`src/rtl/alu_writeback_pkg.sv`:
```
// Shared types for the ALU issue/writeback stage: function encoding, flag
// register layout and the reset value of the flags.
package alu_writeback_pkg;

    typedef enum logic [2:0] {
        ALU_ADD = 3'd0,
        ALU_SUB = 3'd1,
        ALU_AND = 3'd2,
        ALU_OR  = 3'd3,
        ALU_XOR = 3'd4,
        ALU_INV = 3'd5
    } alu_func_e;

    typedef struct packed {
        logic z;
        logic p;
        logic c;
        logic v;
    } alu_flags_t;

    localparam alu_flags_t FLAGS_RESET = '{z: 1'b0, p: 1'b1, c: 1'b0, v: 1'b0};

    // Carry and overflow are only meaningful for the adder paths.
    function automatic logic is_arith(alu_func_e f);
        return (f == ALU_ADD) || (f == ALU_SUB);
    endfunction

    function automatic logic is_legal(logic [2:0] f);
        return f inside {ALU_ADD, ALU_SUB, ALU_AND, ALU_OR, ALU_XOR, ALU_INV};
    endfunction

endpackage

```
`src/rtl/alu_writeback_regfile.sv`:
```
// Writeback register file: NUM_REGS x DATA_W, one synchronous write port and
// one combinational read port; out-of-range addresses read 0 and drop writes.
module wb_regfile #(
    parameter int unsigned DATA_W    = 8,
    parameter int unsigned NUM_REGS  = 4,
    localparam int unsigned REG_IDX_W = $clog2(NUM_REGS)
) (
    input  logic                 clk,
    input  logic                 rst,
    input  logic                 wr_en,
    input  logic [REG_IDX_W-1:0] wr_addr,
    input  logic [DATA_W-1:0]    wr_data,
    input  logic [REG_IDX_W-1:0] rd_addr,
    output logic [DATA_W-1:0]    rd_data
);

    localparam logic [REG_IDX_W:0] DEPTH = NUM_REGS[REG_IDX_W:0];

    logic [DATA_W-1:0] mem [NUM_REGS];
    logic              wr_in_range;
    logic              rd_in_range;

    assign wr_in_range = ({1'b0, wr_addr} < DEPTH);
    assign rd_in_range = ({1'b0, rd_addr} < DEPTH);

    always_ff @(posedge clk or posedge rst) begin
        if (rst) begin
            for (int unsigned i = 0; i < NUM_REGS; i++) begin
                mem[i] <= '0;
            end
        end else if (wr_en && wr_in_range) begin
            mem[wr_addr] <= wr_data;
        end
    end

    always_comb begin
        rd_data = '0;
        if (rd_in_range) begin
            rd_data = mem[rd_addr];
        end
    end

endmodule

```
`src/rtl/alu_writeback.sv`:
```
// Issue/writeback stage around the ALU: accepts one op per handshake, drives the
// ALU for a single EXEC cycle, then retires the bus result into the register file.
module alu_writeback
    import alu_writeback_pkg::*;
#(
    parameter int unsigned DATA_W    = 8,
    parameter int unsigned NUM_REGS  = 4,
    localparam int unsigned REG_IDX_W = $clog2(NUM_REGS)
) (
    input  logic                 clk,
    input  logic                 rst,
    input  logic                 in_valid,
    output logic                 in_ready,
    input  logic [2:0]           in_func,
    input  logic [REG_IDX_W-1:0] in_dest,
    input  logic                 in_wb_en,
    input  logic                 in_flags_en,
    output logic [2:0]           alu_func,
    output logic                 alu_oe,
    input  logic [DATA_W-1:0]    bus_data,
    input  logic                 alu_z,
    input  logic                 alu_p,
    input  logic                 alu_c,
    input  logic                 alu_v,
    input  logic [REG_IDX_W-1:0] rd_addr,
    output logic [DATA_W-1:0]    rd_data,
    output logic [3:0]           flags,
    output logic                 wb_valid,
    output logic                 bad_func
);

    typedef enum logic {
        S_IDLE,
        S_EXEC
    } state_e;

    state_e                state;
    state_e                state_next;
    logic                  accept;
    logic [REG_IDX_W-1:0]  dest_q;
    logic                  wb_en_q;
    logic                  flags_en_q;
    alu_flags_t            flags_q;
    logic                  in_exec;
    logic                  legal;
    logic                  arith;
    logic                  wr_en;
    logic                  flags_upd;

    always_ff @(posedge clk or posedge rst) begin
        if (rst) begin
            state <= S_IDLE;
        end else begin
            state <= state_next;
        end
    end

    always_comb begin
        state_next = state;
        in_ready   = 1'b0;
        accept     = 1'b0;
        case (state)
            S_IDLE: begin
                in_ready = 1'b1;
                accept   = in_valid;
                if (in_valid) begin
                    state_next = S_EXEC;
                end
            end
            S_EXEC: begin
                state_next = S_IDLE;
            end
            default: begin
                state_next = S_IDLE;
            end
        endcase
    end

    // alu_func is the latched func itself, so it also drives the retire decode.
    assign in_exec   = (state == S_EXEC);
    assign legal     = is_legal(alu_func);
    assign arith     = is_arith(alu_func_e'(alu_func));
    assign wr_en     = in_exec && legal && wb_en_q;
    assign flags_upd = in_exec && legal && flags_en_q;

    always_ff @(posedge clk or posedge rst) begin
        if (rst) begin
            alu_oe     <= 1'b0;
            alu_func   <= ALU_ADD;
            dest_q     <= '0;
            wb_en_q    <= 1'b0;
            flags_en_q <= 1'b0;
            flags_q    <= FLAGS_RESET;
            wb_valid   <= 1'b0;
            bad_func   <= 1'b0;
        end else begin
            alu_oe   <= accept;
            wb_valid <= in_exec;
            bad_func <= in_exec && !legal;
            if (accept) begin
                alu_func   <= in_func;
                dest_q     <= in_dest;
                wb_en_q    <= in_wb_en;
                flags_en_q <= in_flags_en;
            end
            if (flags_upd) begin
                flags_q.z <= alu_z;
                flags_q.p <= alu_p;
                if (arith) begin
                    flags_q.c <= alu_c;
                    flags_q.v <= alu_v;
                end
            end
        end
    end

    assign flags = flags_q;

    wb_regfile #(
        .DATA_W   (DATA_W),
        .NUM_REGS (NUM_REGS)
    ) u_regfile (
        .clk     (clk),
        .rst     (rst),
        .wr_en   (wr_en),
        .wr_addr (dest_q),
        .wr_data (bus_data),
        .rd_addr (rd_addr),
        .rd_data (rd_data)
    );

    a_bus_known : assert property (@(posedge clk) disable iff (rst)
        wr_en |-> !$isunknown(bus_data));

    a_cv_known : assert property (@(posedge clk) disable iff (rst)
        (flags_upd && arith) |-> !$isunknown({alu_c, alu_v}));

endmodule
```
`config.mk`:
```
export PLATFORM = ihp-sg13g2
export DESIGN_NAME = alu_writeback
export DESIGN_NICKNAME = d
export VERILOG_FILES = /design/src/rtl/alu_writeback_pkg.sv /design/src/rtl/alu_writeback_regfile.sv /design/src/rtl/alu_writeback.sv
export SDC_FILE = /design/constraint.sdc
export NUM_CORES = 1
export LEC_CHECK = 0
export CORE_ASPECT_RATIO = 0.8
export CORE_MARGIN = 20
export CORE_UTILIZATION = 51
export CTS_CLUSTER_SIZE = 4
export DETAILED_ROUTE_END_ITERATION = 12
export DONT_BUFFER_PORTS = 1
export PLACE_DENSITY = 0.7
export REMOVE_ABC_BUFFERS = 1
export SLEW_MARGIN = 20
export SYNTH_ARGS = -nofsm -noshare
export SYNTH_HDL_FRONTEND = slang
export SYNTH_SLANG_ARGS = --single-unit
```
`constraint.sdc`:
```
create_clock -name clk -period 3.3 [get_ports clk]
set_input_delay 0.165 -clock clk [delete_from_list [all_inputs] [get_ports clk]]
set_output_delay 0.165 -clock clk [all_outputs]
set_load 0.02 [all_outputs]
```
======== Word-level counts from Yosys, hierarchy flattened ========
Index checks and enable logic that the tools add are counted.
storage, ports and cells
  bits in registers ....................... 47
  latch bits .............................. 0
  RAM bits ................................ 0
  memory bits (read-only) ................. 0
  bits of input ports ..................... 24
  output and inout bits ................... 19
  word-level logic and storage cells ...... 47
  memories ................................ 0
operators by class
  $add $sub $neg .......................... 0
  $mul .................................... 0
  divide/modulo/power cells ............... 0
  $lt $le $gt $ge ......................... 3
  equal/unequal tests ..................... 5
  shifts and indexed selects .............. 0
  multiplexer cells ....................... 10
  bitwise logic cells ..................... 3
  reduce and logical (&&, ||, !) cells .... 10
operators by type and width
  kind                count
  $bwmux 32           1
  $mux 8              3
  $bmux 8 s2          1
  $demux 8 s2         1
  $eq 3x2->1 const B  2
  $eq 3x3->1 const B  2
  $ge 3x3->1 const B  2
  $not 2->3           2
  $reduce_bool 6->1   1
  $logic_and 1x1->1   5
  $eq 3x1->1 const B  1
  $logic_not 3->1     1
  $lt 3x1->1 const B  1
  $mux 1              3
  $pmux 1 s2          1
  $reduce_and 2->1    1
  $logic_not 1->1     1
  $logic_or 1x1->1    1
  $not 1->1           1

======== Depth between registers and ports, before layout ========
Gate-level depths: netlist of run 1.
  depth after elaboration ................. 6
  mapped depth ............................ 5
  depth with buffers taken out ............ 3

======== By module ========
Synthesis of run 1 repeated with hierarchy kept, for this count alone.
second synthesis, totals
  cells, all modules ...................... 120
  area, all modules ....................... 3552.6 um^2
by module, submodules not included
  module         instances  cells an instance  area each (um^2)  sequential area each (um^2)
  wb_regfile     1          83                 2560.1            1567.6
  alu_writeback  1          37                 992.5             685.8

======== Least setup slack after synthesis of run 1 ========
Ideal clock, no wire load.
  path kind ............................... register to register
  start point ............................. register alu_oe (netlist name)
  end point ............................... register u_regfile.mem[0] (netlist name)
  library setup time ...................... 0.124 ns
  arrival time ............................ 1.003 ns
  required time ........................... 3.176 ns
  setup slack ............................. 2.173 ns
  stages on the path, launching flop included .. 4
  path buffers ............................ 0
  clock period less this slack ............ 1.127 ns
  path through ............................ dfrbpq_1 -> nand2_1 -> nor4_2 -> mux2_2
RTL lines
  item                            line                         source
  end signal: indexed assignment  alu_writeback_regfile.sv:32  mem[wr_addr] <= wr_data;
  end: declaration                alu_writeback_regfile.sv:19  logic [DATA_W-1:0] mem [NUM_REGS];

==> results.toml, run 1 <==
[pwr]
intPower_mw = 1.33
switching_power_mw = 0.301
power.switching_fraction = 0.185
totalPowerFinal_mw = 1.63
share_comb_of_total_power = 0.163
power-per-cell-area_nw_per_um2 = 434
p_leak_nw = 213
clock_power_share = 0.135
ir_worst_vdd_uv = 2820
seq_power_share = 0.701

[floorplan]
rows = 19
fp.dieArea_um2 = 15400
core_um2 = 6720
floorplan.initialDensity = 0.535
io-pin-count = 43
horiz_die_dim_um = 134
tapcell.inserted = 0
die_height_um = 115

[cts]
cts.hold.buffers_added = 0
cts_htree_levels = 3
maximum_buffer_depth_of_the_clock_tree = 2
clk-insertion-delay-late_ns = 0.23
ctsResizeCount = 0
path_clk_slew_ns = 0.05
clock-sinks = 46
postCtsSetupRepairBufs = 0
cts-root-buf = "buf_4"
cts_made_buffers = 9
cts_tree = "built"

[sta]
final-hold-violation-count = 0
max_freq_mhz = 728
number_of_max_fanout_violations_in_the_final_report = 0
grt_setup_unrepaired = "false"
pins_over_slew_limit = 0
timing.slew.headroom = 0.772
setup-violations-final = 0
fin_ws_ns = 1.93
fin_tns_setup_ns = 0
actual_slew_at_the_worst_max_slew_pin_ns = 0.572
final_min_period_over_clock_period = 0.416
clock-skew-final_ns = 0.00347
final_critical_period_ns = 1.37

[logic_synthesis]
synth_top_area_frac = 0.626
ffs_latches_synth = 46
syn_area_per_cell_um2 = 29.5
synthDominantAreaCellType = "dfrbpq_1"
ys_seq_area_frac = 0.626
ys_types = 15
yosys_warnings = 1
synth_area_leaders = "dfrbpq_1 (63%), mux2_2 (14%), mux4_1 (8.5%), mux2_1 (7.6%), nor4_2 (1.8%)"
synth_cells = 122
post_synthesis_cell_area_um2 = 3600

[setup_path]
crit_arrival_ns = 1.48
rrSetupSlack_ns = 1.93
worstPathCellList = "nand2_1 > nor4_2 > mux2_2"
critical_path.endpoint_type = "flip-flop"
rr_endpoint = "u_regfile.mem[7]$_DFFE_PP0P_"
worstRegToRegCells = 3
cp-start-kind = "flip-flop"
crit_path_max_fanout = 8
timing.rr.start = "alu_oe$_DFF_PP0_"
critPathMaxStageDelay_ns = 0.49
worst_path_dominant_cell_family = "simple AND/OR/NAND/NOR gates"
critical_path_required_ns = 3.41
critical_path_class = "flip-flop to flip-flop"
crit_path_top_delay_cell = "nor4_2"
wp_buf_inv = 0

[worst_hold_path]
hp-start = "in_flags_en"
hp-class = "primary input to flip-flop"
worst_hold_path.endpoint = "flags_en_q$_DFFE_PP0P_"
min_path_cells = 2

[final_layout]
area_growth_pct = 4.14
finish.utilization = 0.557
layout.cells.most_common_list = "dfrbpq_1 (46), mux2_2 (25), mux2_1 (15)"
final_common_cell = "dfrbpq_1"
multi_input_area_um2 = 1260
seqCellArea_um2 = 2250
layout.nets = 159
final_cell_count_no_fill = 135
post_route_cells_drive_above_1_share = 0.274
antennaDiodeCount = 0
n_fill_cell = 320

[route]
number_of_violations_reported_at_the_end_of_detailed_routing_iteration_0 = 32
wl_metal2_um = 3180
postRouteAntennaNets = 0
wl_metal4_um = 0
routed_wire_length_per_instance_um = 41.5
post-route-drc-count = 0
drt_wl_total_um = 5600
wl_metal3_um = 2430
drt-pass1-iter-count = 2
vias = 988
avgViaCountPerCell = 7.32

[placed_design]
place_inst = 124
place.detailed.hpwl_um = 4180
dpl_worst_slack_ns = 1.88
globalplace.congestion = 0.485
port_buffers = 0

[global_route]
grt_pass1_vias = 1138
global_route_usage_over_all_layers = 0.0536
antenna_found_initial = 0
grt_first_pass_wirelength_um = 8460
maximum_number_of_pins_on_one_net_before_global_route_repair = 9
grt-ovfl-total = 0

[status]
run_status = "completed"

[run]
maxCapViolCount = 0
layer usage:
metal   track usage  vias up  share of wire
Metal5            0        -              0
Metal4            0        0              0
Metal3       0.0826        0           0.43
Metal2        0.141      471           0.57
Metal1            -      517              -
metrics by stage:
step	area, um2	hold WS [ns]
after floorplan	3550	0.261
after global placement	3610	0.266
after detailed placement	3610	0.271
after CTS	3750	0.0281
after global routing	3750	0.0149
final	3750	0.0336
worst max-delay path by stage:
| stage | from | end | slack (ns) | cells past startpoint |
|---|---|---|---|---|
| after floorplan | rst | alu_func[0]$_DFFE_PP0P_ | 2.12 | 1 |
| after global placement | alu_oe$_DFF_PP0_ | u_regfile.mem[5]$_DFFE_PP0P_ | 1.88 | 3 |
| after detailed placement | alu_oe$_DFF_PP0_ | u_regfile.mem[0]$_DFFE_PP0P_ | 1.88 | 3 |
| after CTS | alu_oe$_DFF_PP0_ | u_regfile.mem[7]$_DFFE_PP0P_ | 1.90 | 3 |
| after global routing | alu_oe$_DFF_PP0_ | u_regfile.mem[7]$_DFFE_PP0P_ | 1.83 | 3 |
| final | alu_oe$_DFF_PP0_ | u_regfile.mem[7]$_DFFE_PP0P_ | 1.93 | 3 |
cell usage after synthesis:
library cell,number
and2_1,2
buf_1,4
buf_4,1
dfrbpq_1,46
inv_1,7
mux2_1,15
mux2_2,25
mux4_1,8
nand2_1,4
nand3b_1,1
nor2b_1,1
nor4_1,1
nor4_2,3
o21ai_1,3
or4_1,1
logic make-up after synthesis:
logic type / count (synthesis) / share of synthesized area
flops: 46 / 0.626
buf+inv: 12 / 0.0227
mux: 48 / 0.299
simple gates: 13 / 0.0444
compound gates: 3 / 0.00756
power groups by stage:
stage / sequential [mW] / combinational, mW / clock (mW)
final: 1.14 / 0.266 / 0.220
after global placement: 1.15 / 0.264 / 0
after detailed placement: 1.15 / 0.268 / 0
after floorplan: 1.12 / 0.239 / 0
after CTS: 1.14 / 0.272 / 0.225
after global routing: 1.16 / 0.284 / 0.241
flip-flops by register name (all words and copies together), names as in the netlist:
name / flops
alu_func: 3
wb_valid: 1
dest_q: 2
alu_oe: 1
bad_func: 1
flags_en_q: 1
wb_en_q: 1
u_regfile.mem: 32
flags: 4
layout make-up:
cell class                 count  share of cell area
clock buffer                   9              0.0349
sequential                    46               0.601
multi-input combinational     64               0.337
clock inverter                 2             0.00291
inverter                       7              0.0102
timing repair buffer           7              0.0136
Note: power is estimated with default switching activity, not from simulation.
==> run 2: changes to the inputs <==
--- a/config.mk
+++ b/config.mk
@@ -5,13 +5,14 @@
 export SDC_FILE = /design/constraint.sdc
 export NUM_CORES = 1
 export LEC_CHECK = 0
+export ABC_AREA = 1
 export CORE_ASPECT_RATIO = 0.8
 export CORE_MARGIN = 20
 export CORE_UTILIZATION = 51
 export CTS_CLUSTER_SIZE = 4
 export DETAILED_ROUTE_END_ITERATION = 12
 export DONT_BUFFER_PORTS = 1
-export PLACE_DENSITY = 0.7
+export PLACE_DENSITY = 0.69
 export REMOVE_ABC_BUFFERS = 1
 export SLEW_MARGIN = 20
 export SYNTH_ARGS = -nofsm -noshare
==> constraint.sdc (replaced) <==
create_clock -name clk -period 1.4 [get_ports clk]
set_input_delay 0.07 -clock clk [delete_from_list [all_inputs] [get_ports clk]]
set_output_delay 0.07 -clock clk [all_outputs]
set_load 0.02 [all_outputs]
==> run 2 against run 1 <==
Sequential power up 140%. Hold slack better by 0.084 ns. Highest routed layer is now Metal4. First-iteration DRC count rose to 3.0 times the previous value.
==> results.toml, run 2 <==
[route]
post-route-drc-count = 0
routed_wire_length_per_instance_um = 25.8
drt-pass1-iter-count = 5
number_of_violations_reported_at_the_end_of_detailed_routing_iteration_0 = 97
drt_wl_total_um = 7210
vias = 1715
avgViaCountPerCell = 6.15
postRouteAntennaNets = 0

[pwr]
intPower_mw = 2.96
power.switching_fraction = 0.217
switching_power_mw = 0.819
seq_power_share = 0.715
share_comb_of_total_power = 0.150
clock_power_share = 0.135
power-per-cell-area_nw_per_um2 = 864
ir_worst_vdd_uv = 6240
p_leak_nw = 213

[final_layout]
largest_register = "u_regfile.mem"
layout.nets = 303
post_route_cells_drive_above_1_share = 0.0645
final_cell_area_um2 = 4370
layout.cells.most_common_list = "nand2_1 (86), dfrbpq_1 (46), nand3_1 (33)"
max_ffs_per_register = 32
final_common_cell = "nand2_1"
area_growth_pct = 11.1
antennaDiodeCount = 0

[placed_design]
globalplace.congestion = 0.481
place.detailed.hpwl_um = 5310
dpl-instance-area_um2 = 3920
port_buffers = 0

[status]
run_status = "completed"

[cts]
clock-sinks = 46
cts_htree_levels = 3
path_clk_slew_ns = 0.05
ctsResizeCount = 0
cts-root-buf = "buf_4"
clk-insertion-delay-late_ns = 0.23
cts_tree = "built"
cts_made_buffers = 9
maximum_buffer_depth_of_the_clock_tree = 2

[worst_hold_path]
hp-class = "primary input to async pin"

[global_route]
grt-ovfl-total = 0
grt_pass1_vias = 1696
grt_first_pass_wirelength_um = 11100
maximum_number_of_pins_on_one_net_before_global_route_repair = 18
antenna_found_initial = 0
global_route_usage_over_all_layers = 0.0618

[setup_path]
startpoint = "alu_oe$_DFF_PP0_"
cp-start-kind = "flip-flop"
timing.rr.start = "alu_oe$_DFF_PP0_"
critical_path_class = "flip-flop to flip-flop"
rrSetupSlack_ns = 0.29
crit_arrival_ns = 1.21
critical_path.endpoint_type = "flip-flop"
worstRegToRegCells = 5
crit_path_max_fanout = 8
rr_endpoint = "u_regfile.mem[28]$_DFFE_PP0P_"
critical_path_required_ns = 1.51

[logic_synthesis]
synthDominantAreaCellType = "dfrbpq_1"
post_synthesis_cell_area_um2 = 3940
syn_area_per_cell_um2 = 16.3
post_synth_most_frequent_cells = "nand2_1 (86), dfrbpq_1 (46), nand3_1 (33)"
synth_top_area_frac = 0.572
synth_cells = 241
ffs_latches_synth = 46
ys_seq_area_frac = 0.572
synth_ff_type = "dfrbpq_1"
ys_types = 19
yosys_warnings = 1
yosys.cell_count.top_type = "nand2_1"
synth_area_leaders = "dfrbpq_1 (57%), nand2_1 (16%), nand3_1 (7.6%), a21oi_1 (4.6%), buf_8 (2.4%)"

[floorplan]
horiz_die_dim_um = 138
io-pin-count = 43
core_um2 = 7400
tapcell.inserted = 0
die_height_um = 119
fp.dieArea_um2 = 16400
floorplan.initialDensity = 0.532
rows = 20

[sta]
final_min_period_over_clock_period = 0.790
timing.slew.headroom = 0.901
setup-violations-final = 0
actual_slew_at_the_worst_max_slew_pin_ns = 0.249
final_critical_period_ns = 1.11
grt_setup_unrepaired = "false"
clock-skew-final_ns = 0.00441
max_freq_mhz = 905
final-hold-violation-count = 0
pins_over_slew_limit = 0
fin_tns_setup_ns = 0
number_of_max_fanout_violations_in_the_final_report = 0

[run]
maxCapViolCount = 0
==> run 2: changes by cell type in the layout (fill, tap and decap cells not counted), moves of 4 or more <==
cell / previous run / this run
a21oi_1: 0 / 20
a22oi_1: 0 / 8
buf_1: 7 / 19
dlygate4sd3_1: 0 / 19
inv_1: 9 / 13
mux2_1: 15 / 3
mux2_2: 25 / 0
mux4_1: 8 / 0
nand2_1: 4 / 86
nand3_1: 0 / 33
nand4_1: 0 / 5
nor2_1: 0 / 5
==> run 2: worst max-delay path by stage <==
| stage | end | slack [ns] | cells after the start |
|---|---|---|---|
| final | u_regfile.mem[28]$_DFFE_PP0P_ | 0.29 | 5 |
| after global routing | u_regfile.mem[26]$_DFFE_PP0P_ | 0.18 | 5 |
| after CTS | u_regfile.mem[28]$_DFFE_PP0P_ | 0.28 | 5 |
| after detailed placement | u_regfile.mem[25]$_DFFE_PP0P_ | 0.29 | 5 |
| after global placement | u_regfile.mem[13]$_DFFE_PP0P_ | 0.33 | 5 |
| after floorplan | alu_func[0]$_DFFE_PP0P_ | 0.32 | 1 |
==> run 2: routing by layer <==
layer   track usage  share of wire  wire [um]
Metal5            0              0          0
Metal4     0.000580          0.014        104
Metal3        0.101           0.45       3270
Metal2        0.153           0.53       3840
==> run 2: timing repair <==
action | CTS | global route
endpoints found under the hold margin | 43 | 0
hold buffers | 19 | 0
setup buffers | 0 | 0
==> run 2: area by class of cell <==
type	count	area [um2]
clock buffer	9	131
multi-input combinational	168	1420
sequential	46	2250
timing repair buffer	41	481
inverter	13	78.0
clock inverter	2	10.9
fill	401	3030
==> run 2: cells by family after synthesis <==
kind of cell	synth area share
buffers and inverters	0.0668
DFF	0.572
AOI/OAI and AO/OA	0.0810
and+or+nand+nor	0.266
muxes	0.0138
==> run 2: through the flow <==
stage               cells  hold slack [ns]  power (mW)  setup slack [ns]   util
floorplan             227            0.151        3.09             0.319      -
global placement      249            0.162        3.23             0.326  0.530
detailed placement    249            0.167        3.26             0.290  0.530
CTS                   279           0.0837        3.80             0.279  0.591
global route          279            0.111        3.95             0.184  0.591
finish                279            0.118        3.78             0.295  0.591
==> run 2: worst max-delay path: stages, from the launching register on <==
cell,delay [ns]
dfrbpq_1,0.28
nand3_1,0.18
nor2_2,0.17
buf_1,0.20
nand3_1,0.10
nand2_1,0.05
==> run 2: power groups by stage <==
stage	sequential (mW)	clock [mW]	combinational (mW)
4_1_cts	2.71	0.526	0.574
5_1_grt	2.74	0.570	0.640
3_5_place_dp	2.73	0	0.533
6_report	2.70	0.509	0.569
3_3_place_gp	2.72	0	0.510
2_1_floorplan	2.68	0	0.408
==> run 3: changes to the inputs <==
--- a/config.mk
+++ b/config.mk
@@ -5,14 +5,14 @@
 export SDC_FILE = /design/constraint.sdc
 export NUM_CORES = 1
 export LEC_CHECK = 0
-export ABC_AREA = 1
+export ABC_AREA = 0
 export CORE_ASPECT_RATIO = 0.8
 export CORE_MARGIN = 20
 export CORE_UTILIZATION = 51
 export CTS_CLUSTER_SIZE = 4
 export DETAILED_ROUTE_END_ITERATION = 12
 export DONT_BUFFER_PORTS = 1
-export PLACE_DENSITY = 0.69
+export PLACE_DENSITY = 0.72
 export REMOVE_ABC_BUFFERS = 1
 export SLEW_MARGIN = 20
 export SYNTH_ARGS = -nofsm -noshare
==> constraint.sdc (replaced) <==
create_clock -name clk -period 1 [get_ports clk]
set_input_delay 0.05 -clock clk [delete_from_list [all_inputs] [get_ports clk]]
set_output_delay 0.05 -clock clk [all_outputs]
set_load 0.02 [all_outputs]
==> run 3 against run 2 <==
Clock power up 40%. Critical path depth down 1. Clock-buffer cell count unchanged. Hold slack worse by 0.079 ns. Sequential cell count unchanged. Register-to-register slack worse by 0.22 ns. Sequential share of layout area up 1.7 points. Core utilization up 4.0 points. Setup slack worse by 0.22 ns. Sequential power up 39%.
==> results.toml, run 3 (synthesis gave the netlist of run 1 again) <==
[setup_path]
crit_path_max_fanout = 8
startpoint = "alu_func[1]$_DFFE_PP0P_"
wp_buf_inv = 1
crit_end = "u_regfile.mem[8]$_DFFE_PP0P_"
worstRegToRegCells = 4
critical_path_class = "flip-flop to flip-flop"
critical_path_required_ns = 1.10
crit_arrival_ns = 1.03
rr_endpoint = "u_regfile.mem[8]$_DFFE_PP0P_"
critPathMaxStageDelay_ns = 0.18
timing.critical_path.depth = 4
crit_path_top_delay_cell = "dfrbpq_1"
worstPathCellList = "and2_1 > nor4_2 > buf_8 > mux2_2"
timing.rr.start = "alu_func[1]$_DFFE_PP0P_"
cp-start-kind = "flip-flop"
critical_path.endpoint_type = "flip-flop"
rrSetupSlack_ns = 0.07
worst_path_dominant_cell_family = "simple AND/OR/NAND/NOR gates"

[route]
postRouteAntennaNets = 0
drt-pass1-iter-count = 4
vias = 1109
avgViaCountPerCell = 6.76
routed_wire_length_per_instance_um = 36.1
drt_wl_total_um = 5920
post-route-drc-count = 0
number_of_violations_reported_at_the_end_of_detailed_routing_iteration_0 = 31

[worst_hold_path]
hp-class = "primary input to flip-flop"

[pwr]
p_leak_nw = 191
ir_worst_vdd_uv = 7540
totalPowerFinal_mw = 5.46
power-per-cell-area_nw_per_um2 = 1290

[placed_design]
port_buffers = 0
globalplace.congestion = 0.481
place.detailed.hpwl_um = 4390
dpl-instance-area_um2 = 3770

[final_layout]
layout.nets = 188
post_route_cells_drive_above_1_share = 0.293
area_growth_pct = 17.8
largest_register = "u_regfile.mem"
max_ffs_per_register = 32
final_cell_area_um2 = 4240
final_common_cell = "dfrbpq_1"
layout.cells.most_common_list = "dfrbpq_1 (45), mux2_2 (25), dlygate4sd3_1 (19)"
antennaDiodeCount = 0
n_fill_cell = 301

[cts]
cts-root-buf = "buf_4"
path_clk_slew_ns = 0.04
maximum_buffer_depth_of_the_clock_tree = 2
cts_tree = "built"
cts_htree_levels = 3
clk-insertion-delay-late_ns = 0.22
postCtsSetupRepairBufs = 0
clock-sinks = 46
cts_made_buffers = 9

[sta]
final_min_period_over_clock_period = 0.930
final_critical_period_ns = 0.930
setup-violations-final = 0
pins_over_slew_limit = 0
clock-skew-final_ns = 0.00334
max_freq_mhz = 1080
grt_setup_unrepaired = "false"
timing.slew.headroom = 0.910
final-hold-violation-count = 0
number_of_max_fanout_violations_in_the_final_report = 0
actual_slew_at_the_worst_max_slew_pin_ns = 0.226

[global_route]
global_route_usage_over_all_layers = 0.0574
maximum_number_of_pins_on_one_net_before_global_route_repair = 9
grt-ovfl-total = 0
grt_first_pass_wirelength_um = 9230
grt_pass1_vias = 1284
antenna_found_initial = 0

[floorplan]
core_um2 = 6720
horiz_die_dim_um = 134
rows = 19
tapcell.inserted = 0
floorplan.initialDensity = 0.535
fp.dieArea_um2 = 15400
die_height_um = 115
io-pin-count = 43

[status]
run_status = "completed"

[run]
maxCapViolCount = 0
[run 3: metal layers]
layer	vias up	GRT usage	routed length, um
Metal3	2	0.0884	2500
Metal2	530	0.151	3420
Metal1	577	-	-
Metal4	0	0	4
Metal5	-	0	0
[run 3: timing repair]
item                                    4_1_cts  5_1_grt
endpoints found under the setup margin       20       19
gates resized for setup                       1        2
hold buffers                                 19        0
hold endpoints to repair                     43        0
[run 3: worst min-delay path by stage]
stage | start | end | slack [ns] | cells after the start
after CTS | in_valid | flags_en_q$_DFFE_PP0P_ | 0.03 | 2
after global routing | in_valid | flags_en_q$_DFFE_PP0P_ | 0.03 | 2
after global placement | in_flags_en | flags_en_q$_DFFE_PP0P_ | 0.15 | 2
after floorplan | in_dest[0] | dest_q[0]$_DFFE_PP0P_ | 0.15 | 2
after detailed placement | in_flags_en | flags_en_q$_DFFE_PP0P_ | 0.15 | 2
final | in_valid | flags_en_q$_DFFE_PP0P_ | 0.04 | 2
[run 3: where the power goes]
group | switching, mW | internal [mW] | total (mW)
registers | 0.287 | 3.47 | 3.75
clock network | 0.375 | 0.336 | 0.712
logic | 0.351 | 0.640 | 0.991
[run 3: area by class of cell]
class                      instances  area (um2)  area share
timing repair buffer              36         526       0.124
clock buffer                       9         131      0.0308
multi-input combinational         64        1280       0.301
inverter                           7        38.1     0.00899
clock inverter                     2        10.9     0.00257
sequential                        46        2260       0.532
[run 3: through the flow]
step	setup slack (ns)	utilization	setup TNS, ns	hold slack, ns	cells
6_report	0.0704	0.630	0	0.0389	164
5_1_grt	0.0202	0.630	0	0.0259	164
4_1_cts	0.0345	0.629	0	0.0302	164
3_5_place_dp	-0.0147	0.561	-0.0839	0.153	134
3_3_place_gp	0.0531	0.561	0	0.152	134
2_1_floorplan	-0.127	-	-5.85	0.146	117
